[src/rtl/dit4_butterfly_round.sv]
// Radix-4 decimation-in-time butterfly on product-scale operands, followed by
// round-half-up rescale, saturation to OUT_WIDTH and frame-boundary tagging.
module dit4_butterfly_round #(
    parameter int  DATA_WIDTH = 21,
    parameter int  TWID_WIDTH = 16,
    parameter int  SHIFT      = 15,
    parameter int  OUT_WIDTH  = 23,
    parameter int  FRAME_LEN  = 64,
    localparam int PROD_W     = DATA_WIDTH + TWID_WIDTH + 1
) (
    input  logic                        clk,
    input  logic                        rst_n,
    input  logic                        in_valid,
    input  logic signed [PROD_W-1:0]    x0_r,
    input  logic signed [PROD_W-1:0]    x0_i,
    input  logic signed [PROD_W-1:0]    x1_r,
    input  logic signed [PROD_W-1:0]    x1_i,
    input  logic signed [PROD_W-1:0]    x2_r,
    input  logic signed [PROD_W-1:0]    x2_i,
    input  logic signed [PROD_W-1:0]    x3_r,
    input  logic signed [PROD_W-1:0]    x3_i,
    input  logic                        sat_clr,
    output logic signed [OUT_WIDTH-1:0] y0_r,
    output logic signed [OUT_WIDTH-1:0] y0_i,
    output logic signed [OUT_WIDTH-1:0] y1_r,
    output logic signed [OUT_WIDTH-1:0] y1_i,
    output logic signed [OUT_WIDTH-1:0] y2_r,
    output logic signed [OUT_WIDTH-1:0] y2_i,
    output logic signed [OUT_WIDTH-1:0] y3_r,
    output logic signed [OUT_WIDTH-1:0] y3_i,
    output logic                        out_valid,
    output logic                        out_last,
    output logic                        sat_flag
);

    localparam int S1_W  = PROD_W + 1;
    localparam int S2_W  = PROD_W + 2;
    localparam int BI_W  = S2_W + 1;
    localparam int SH_W  = BI_W - SHIFT;
    localparam int CNT_W = (FRAME_LEN > 2) ? $clog2(FRAME_LEN) : 1;

    localparam logic [BI_W-1:0]      HALF     = {{(BI_W-SHIFT){1'b0}}, 1'b1, {(SHIFT-1){1'b0}}};
    localparam logic [OUT_WIDTH-1:0] OUT_MAX  = {1'b0, {(OUT_WIDTH-1){1'b1}}};
    localparam logic [OUT_WIDTH-1:0] OUT_MIN  = {1'b1, {(OUT_WIDTH-1){1'b0}}};
    localparam logic [CNT_W-1:0]     LAST_IDX = CNT_W'(FRAME_LEN - 1);
    localparam logic [CNT_W-1:0]     CNT_ONE  = CNT_W'(1);

    function automatic logic [S1_W-1:0] ext_p(input logic [PROD_W-1:0] v);
        return {v[PROD_W-1], v};
    endfunction

    function automatic logic [S2_W-1:0] ext_s1(input logic [S1_W-1:0] v);
        return {v[S1_W-1], v};
    endfunction

    // Bias by half an output LSB, drop SHIFT bits, clamp; result MSB flags a clamp.
    function automatic logic [OUT_WIDTH:0] round_sat(input logic [S2_W-1:0] v);
        logic [BI_W-1:0]           biased;
        logic [SH_W-1:0]           shifted;
        logic [SH_W-OUT_WIDTH:0]   top;
        biased  = {v[S2_W-1], v} + HALF;
        shifted = biased[BI_W-1:SHIFT];
        top     = shifted[SH_W-1:OUT_WIDTH-1];
        if ((&top) || (~|top)) begin
            return {1'b0, shifted[OUT_WIDTH-1:0]};
        end else if (shifted[SH_W-1]) begin
            return {1'b1, OUT_MIN};
        end else begin
            return {1'b1, OUT_MAX};
        end
    endfunction

    // Stage 1 state: a = x0+x2, b = x0-x2, c = x1+x3, d = x1-x3
    logic [S1_W-1:0] a_r_d, a_i_d, b_r_d, b_i_d, c_r_d, c_i_d, d_r_d, d_i_d;
    logic [S1_W-1:0] a_r_q, a_i_q, b_r_q, b_i_q, c_r_q, c_i_q, d_r_q, d_i_q;
    logic            v1_q;

    // Stage 2 state, ordered y0_r, y0_i, y1_r, y1_i, y2_r, y2_i, y3_r, y3_i
    logic [S2_W-1:0] y_d [8];
    logic [S2_W-1:0] y_q [8];
    logic            v2_q;

    // Stage 3 / output state
    logic [OUT_WIDTH:0]   round_s [8];
    logic [7:0]           sat_vec_s;
    logic [OUT_WIDTH-1:0] out_d [8];
    logic [OUT_WIDTH-1:0] out_q [8];
    logic                 out_valid_d, out_valid_q;
    logic                 out_last_d, out_last_q;
    logic                 sat_d, sat_q;
    logic [CNT_W-1:0]     cnt_d, cnt_q;

    // Stage 1 sums and differences
    always_comb begin
        a_r_d = ext_p(x0_r) + ext_p(x2_r);
        a_i_d = ext_p(x0_i) + ext_p(x2_i);
        b_r_d = ext_p(x0_r) - ext_p(x2_r);
        b_i_d = ext_p(x0_i) - ext_p(x2_i);
        c_r_d = ext_p(x1_r) + ext_p(x3_r);
        c_i_d = ext_p(x1_i) + ext_p(x3_i);
        d_r_d = ext_p(x1_r) - ext_p(x3_r);
        d_i_d = ext_p(x1_i) - ext_p(x3_i);
    end

    // Stage 2: y1 = b - j*d and y3 = b + j*d fold the -j rotation into swaps
    always_comb begin
        y_d[0] = ext_s1(a_r_q) + ext_s1(c_r_q);
        y_d[1] = ext_s1(a_i_q) + ext_s1(c_i_q);
        y_d[2] = ext_s1(b_r_q) + ext_s1(d_i_q);
        y_d[3] = ext_s1(b_i_q) - ext_s1(d_r_q);
        y_d[4] = ext_s1(a_r_q) - ext_s1(c_r_q);
        y_d[5] = ext_s1(a_i_q) - ext_s1(c_i_q);
        y_d[6] = ext_s1(b_r_q) - ext_s1(d_i_q);
        y_d[7] = ext_s1(b_i_q) + ext_s1(d_r_q);
    end

    // Stage 3 rescale plus frame counter and sticky saturation flag
    always_comb begin
        sat_vec_s = 8'h00;
        for (int i = 0; i < 8; i++) begin
            round_s[i]   = round_sat(y_q[i]);
            out_d[i]     = round_s[i][OUT_WIDTH-1:0];
            sat_vec_s[i] = round_s[i][OUT_WIDTH];
        end
        out_valid_d = v2_q;
        out_last_d  = 1'b0;
        cnt_d       = cnt_q;
        sat_d       = sat_q;
        if (v2_q) begin
            out_last_d = (cnt_q == LAST_IDX);
            cnt_d      = cnt_q + CNT_ONE;
        end else begin
            out_last_d = 1'b0;
            cnt_d      = cnt_q;
        end
        // A new saturation beats a simultaneous clear.
        if (v2_q && (|sat_vec_s)) begin
            sat_d = 1'b1;
        end else if (sat_clr) begin
            sat_d = 1'b0;
        end else begin
            sat_d = sat_q;
        end
    end

    // Pipeline registers; data loads every cycle, valid travels alongside
    always_ff @(posedge clk or negedge rst_n) begin
        if (!rst_n) begin
            a_r_q       <= '0;
            a_i_q       <= '0;
            b_r_q       <= '0;
            b_i_q       <= '0;
            c_r_q       <= '0;
            c_i_q       <= '0;
            d_r_q       <= '0;
            d_i_q       <= '0;
            v1_q        <= 1'b0;
            v2_q        <= 1'b0;
            out_valid_q <= 1'b0;
            out_last_q  <= 1'b0;
            sat_q       <= 1'b0;
            cnt_q       <= '0;
            for (int i = 0; i < 8; i++) begin
                y_q[i]   <= '0;
                out_q[i] <= '0;
            end
        end else begin
            a_r_q       <= a_r_d;
            a_i_q       <= a_i_d;
            b_r_q       <= b_r_d;
            b_i_q       <= b_i_d;
            c_r_q       <= c_r_d;
            c_i_q       <= c_i_d;
            d_r_q       <= d_r_d;
            d_i_q       <= d_i_d;
            v1_q        <= in_valid;
            v2_q        <= v1_q;
            out_valid_q <= out_valid_d;
            out_last_q  <= out_last_d;
            sat_q       <= sat_d;
            cnt_q       <= cnt_d;
            for (int i = 0; i < 8; i++) begin
                y_q[i]   <= y_d[i];
                out_q[i] <= out_d[i];
            end
        end
    end

    assign y0_r      = out_q[0];
    assign y0_i      = out_q[1];
    assign y1_r      = out_q[2];
    assign y1_i      = out_q[3];
    assign y2_r      = out_q[4];
    assign y2_i      = out_q[5];
    assign y3_r      = out_q[6];
    assign y3_i      = out_q[7];
    assign out_valid = out_valid_q;
    assign out_last  = out_last_q;
    assign sat_flag  = sat_q;

endmodule

[config.mk]
export PLATFORM = asap7
export DESIGN_NAME = dit4_butterfly_round
export DESIGN_NICKNAME = d
export VERILOG_FILES = /design/src/rtl/dit4_butterfly_round.sv
export SDC_FILE = /design/constraint.sdc
export NUM_CORES = 2
export LEC_CHECK = 0
export BUFFER_PORTS_ARGS = -buffer_cell BUFx2_ASAP7_75t_R
export CORE_ASPECT_RATIO = 0.8
export CORE_MARGIN = 1
export CORE_UTILIZATION = 31
export CORNER = WC
export CTS_CLUSTER_SIZE = 28
export DETAILED_ROUTE_END_ITERATION = 8
export PLACE_DENSITY = 0.58
export SLEW_MARGIN = 20
export SYNTH_ARGS = -nofsm -noshare
export SYNTH_HDL_FRONTEND = slang
export SYNTH_SLANG_ARGS = --single-unit
[constraint.sdc]
# times in ps, capacitances in fF
create_clock -name clk -period 855 [get_ports clk]
set_input_delay 42.75 -clock clk [delete_from_list [all_inputs] [get_ports clk]]
set_output_delay 42.75 -clock clk [all_outputs]
set_load 1 [all_outputs]
# Yosys cells after proc, flatten, opt, wreduce, memory -nomap -nowiden
# Index checks and enable logic that the tools add are counted.
# totals
romBits	0
word_cells	110
input_bits	308
mem_count	0
register_bits	827
latchBits	0
output_inout_bits	187
ram_bits	0
# op_classes
add_sub_neg	25
shifts	0
n_reduce_logical	35
order_cmp	0
multipliers	0
div_mod_pow	0
bitwise	0
n_mux	19
n_eq_ne	1
# ops
op	n
40-bit by 16-bit adder with 41-bit output, second input constant	8
24-bit 2-to-1 mux	8
23-bit 2-to-1 mux	8
39-bit by 39-bit adder with 40-bit output	4
39-bit by 39-bit subtractor with 40-bit output	4
38-bit by 38-bit adder with 39-bit output	4
38-bit by 38-bit subtractor with 39-bit output	4
4-bit AND reduction	8
4-bit OR reduction	8
1-bit zero test	8
1-bit logical OR	8
8-bit OR reduction	1
6-bit by 1-bit adder with 6-bit output, second input constant	1
6-bit == test, second input constant	1
1-bit 2-to-1 mux	3
2-bit nonzero test	1
1-bit logical AND	1

# Logic depth before layout (Yosys ltp)
# logic_depth
ltp_word	8
depth_mapped	14
mapped_depth_nobuf	13

# Least setup slack after synthesis
# OpenSTA, ideal clock, no wires.
# synth_path
path_type	register to register
from	register y_q[175] in the netlist's numbering
to	register out_q, in the netlist y1_i[16]
path_buffers	1
setup_ps	33.5
arrival_time_ps	783.7
required_ps	821.5
slack_ps	37.7
stages_incl_launch_ff	12
period_less_slack_ps	817.3
cell_sequence	DFFASRHQNx1 OR5x1 OR4x1 OR4x1 OR4x1 OR5x1 OR4x1 AOI21x1 AO21x2 BUFx3 AND3x1 OR2x2
# synth_rtl
item	line	rtl
start, declared	80	logic [S2_W-1:0] y_q [8];
start signal, assigned by index	183	y_q[i] <= y_d[i];
end signal, assigned by index	184	out_q[i] <= out_d[i];
end, declared	87	logic [OUT_WIDTH-1:0] out_q [8];

==> out/metrics.yaml <==
detailed_routing:
  vias: 63800
  vias_per_cell: 7.59
  drc: 0
  finalWirelength_mm: 23.8
  drtPass1Iterations: 5
  drt_iter0_markers: 1540
  wl_m2_mm: 9.68
  avgRoutedWirePerCell_um: 2.83
  wl_m3_mm: 10.9
  wl_m4_mm: 1.90
  top_layer_used: "M6"
  drtAntennaViolNets: 0
power:
  p_sw_w: 0.00184
  power.density_mw_per_mm2: 5030
  p_leak_nw: 9210
  p_sw_frac: 0.371
  ir_drop_mv: 2.06
  intPower_w: 0.00312
  p_seq_frac: 0.305
  clock_power_share: 0.158
  power_frac_comb: 0.536
setup_path:
  endpoint_kind: "flop"
  cpLargestDelayFamily: "simple AND/OR/NAND/NOR gates"
  path_class: "reg2reg"
  path_max_fanout: 20
  cpMaxStageDelayCell: "DFFASRHQNx1"
  cpMostUsedCell: "OR3x1"
  crit_path_end: "y2_i[5]"
  crit_cells: 10
  rrSetupSlack_ps: 30
  crit_buf_inv: 1
  worstPathRequired_ps: 952
  r2r_cells: 10
  startpoint: "y_q[95]"
  regToRegEndpoint: "y2_i[5]"
  slowest_delay_ps: 112
  path_cells: "OR5x1 > OR5x1 > OR3x1 > OR3x1 > OR3x1 > AOI211x1 > AO21x1 > BUFx2 > AND3x1 > OR2x2"
  rr_startpoint: "y_q[95]"
  crit_arrival_ps: 922
  crit_path_start_kind: "flop"
synthesis:
  ys_types: 43
  ys_seq_area_frac: 0.309
  ys_ff_latch: 711
  synthCells: 6521
  synth_ff_type: "DFFASRHQNx1"
  yosys.area.top_type_share: 0.309
  yosysTopAreaCell: "DFFASRHQNx1"
  syn-cell-area_um2: 873
  ys_warn_count: 1
  async_flop_share: 1.00
  syn_avg_cell_area_um2: 0.134
  synth.area.top_cells: "DFFASRHQNx1 31%, XNOR2x2 9.8%, MAJx2 8.0%"
clocking:
  clk_pin_slew_ps: 22
  clk_latency_ps: 135
  cts_buffer_depth: 3
  cts.htree.levels: 2
  cts.sinks: 711
  root_buffer: "BUFx16f"
  cts_tree: "done"
  cts_made_buffers: 46
placement:
  dp_hpwl_mm: 20.2
  dpl-instance-area_um2: 946
  gp_congestion: 0.610
  io_buffers: 494
sta:
  fmaxAchievable_mhz: 1210
  finalHoldViolCount: 0
  setup_viol: 0
  worst_slew_margin_rel: 0.252
  tightest_slew_ps: 239
  rsz0062_at_grt: "no"
  fin_skew_ps: 14.7
  finalCritPeriodShare: 0.965
  hold_ws_ps: 17.6
  finalMaxSlewViolations: 0
  finalSetupTns_ps: 0
  min_period_ps: 825
floorplan:
  die-area_mm2: 0.00303
  start_util: 0.312
  io_pins: 495
  core-area_mm2: 0.00280
  fp-row-count: 175
  die_y_um: 49.5
  fp.dieW_um: 61.3
global_route:
  globalRouteTotalUtil: 0.0907
  grt_max_degree: 84
  gr-total-overflow: 0
  grt_pass1_wl_mm: 34.1
  grt_pass1_vias: 55600
layout:
  final_common_cell: "INVx1"
  fin_area_um2: 989
  area_growth_pct: 13.3
  drive_above_1_share: 0.448
  layout_common_cells: "781 x INVx1, 725 x BUFx2, 711 x DFFASRHQNx1, 711 x TIEHIx1, 554 x AO21x1"
  antenna_cells: 0
  num-fill-cells: 13500
  nets: 8176
worst_hold_path:
  hold_path_depth: 3
  min_path_type: "in2reg"
flow_run:
  cap_violations: 0
outcome:
  status: "finished, final reports clean"
==> registers in the layout, summed over array words and instances (netlist names), 38 cells and up <==
name   flops
b_i_q     39
d_i_q     39
a_r_q     38
a_i_q     38
c_r_q     38
d_r_q     39
b_r_q     39
c_i_q     38
y_q      208
==> synth_stat cells (204+ instances only) <==
library cell	count
AND2x2	529
AND3x1	204
AO21x1	554
DFFASRHQNx1	711
INVx1	781
MAJx2	532
NAND2x1	292
NOR2x1	268
OA21x2	272
OR2x2	285
XNOR2x2	534
XOR2x2	380
==> per-layer routing <==
metal | global-route usage | vias up
M7 | 0 | -
M2 | 0.219 | 36400
M3 | 0.174 | 3036
M1 | - | 23800
M6 | 0 | 0
M4 | 0.0210 | 575
M5 | 0.0309 | 16
==> cell type report <==
type,count,area (um2),share of cell area
tap,527,15.4,0.0155
timing repair buffer,740,55.6,0.0562
clock buffer,62,22.7,0.0230
clock inverter,21,3.92,0.00397
sequential,711,270,0.273
multi-input combinational,4853,557,0.563
inverter,781,34.2,0.0345
tie,711,31.1,0.0314
==> worst min path at each step <==
stage / startpoint / endpoint
finish: x0_i[12] / b_i_q[12]
global route: x1_r[7] / c_r_q[7]
floorplan: rst_n / a_i_q[10]
detailed placement: rst_n / y2_i[19]
global placement: rst_n / y2_i[21]
CTS: x0_r[6] / a_r_q[6]
==> timing repair <==
action | in CTS | in global routing
hold buffers | 197 | 0
setup buffers | 0 | 1
setup endpoints to repair | 0 | 22
gates resized for setup | 0 | 2
hold endpoints to repair | 344 | 0
==> power by group through the flow <==
stage                     Combinational (W)  Clock, W  Sequential [W]
after floorplan                     0.00222         0         0.00143
after global placement              0.00264         0         0.00153
after detailed placement            0.00264         0         0.00153
after CTS                           0.00267  0.000798         0.00152
after global routing                0.00279  0.000823         0.00154
final                               0.00267  0.000787         0.00152
==> stage by stage <==
step / power [W] / setup WS (ps) / utilization / instances
after global routing: 0.00516 / 0.463 / 0.353 / 8406
after global placement: 0.00417 / 7.30 / 0.338 / 8119
after detailed placement: 0.00418 / 4.55 / 0.338 / 8119
final: 0.00497 / 29.6 / 0.353 / 8406
after floorplan: 0.00366 / 37.7 / - / 7231
after CTS: 0.00499 / 1.72 / 0.352 / 8399
==> cell families (layout without fill, tap and decap cells) <==
logic type	Yosys count	after routing	share of synthesized area
simple gates	1959	1961	0.201
compound gates	1422	1422	0.182
buf+inv	958	1604	0.0540
xor+xnor	914	914	0.168
flops	711	711	0.309
fa+ha+maj	556	556	0.0856
other cells	1	711	0.0000501
==> worst reg2reg max path: stages (launching register included) <==
cell	delay (ps)
DFFASRHQNx1	112
OR5x1	102
OR5x1	102
OR3x1	71
OR3x1	67
OR3x1	64
AOI211x1	25
AO21x1	64
BUFx2	92
AND3x1	65
OR2x2	28
Note: power is estimated with default switching activity, not from simulation.
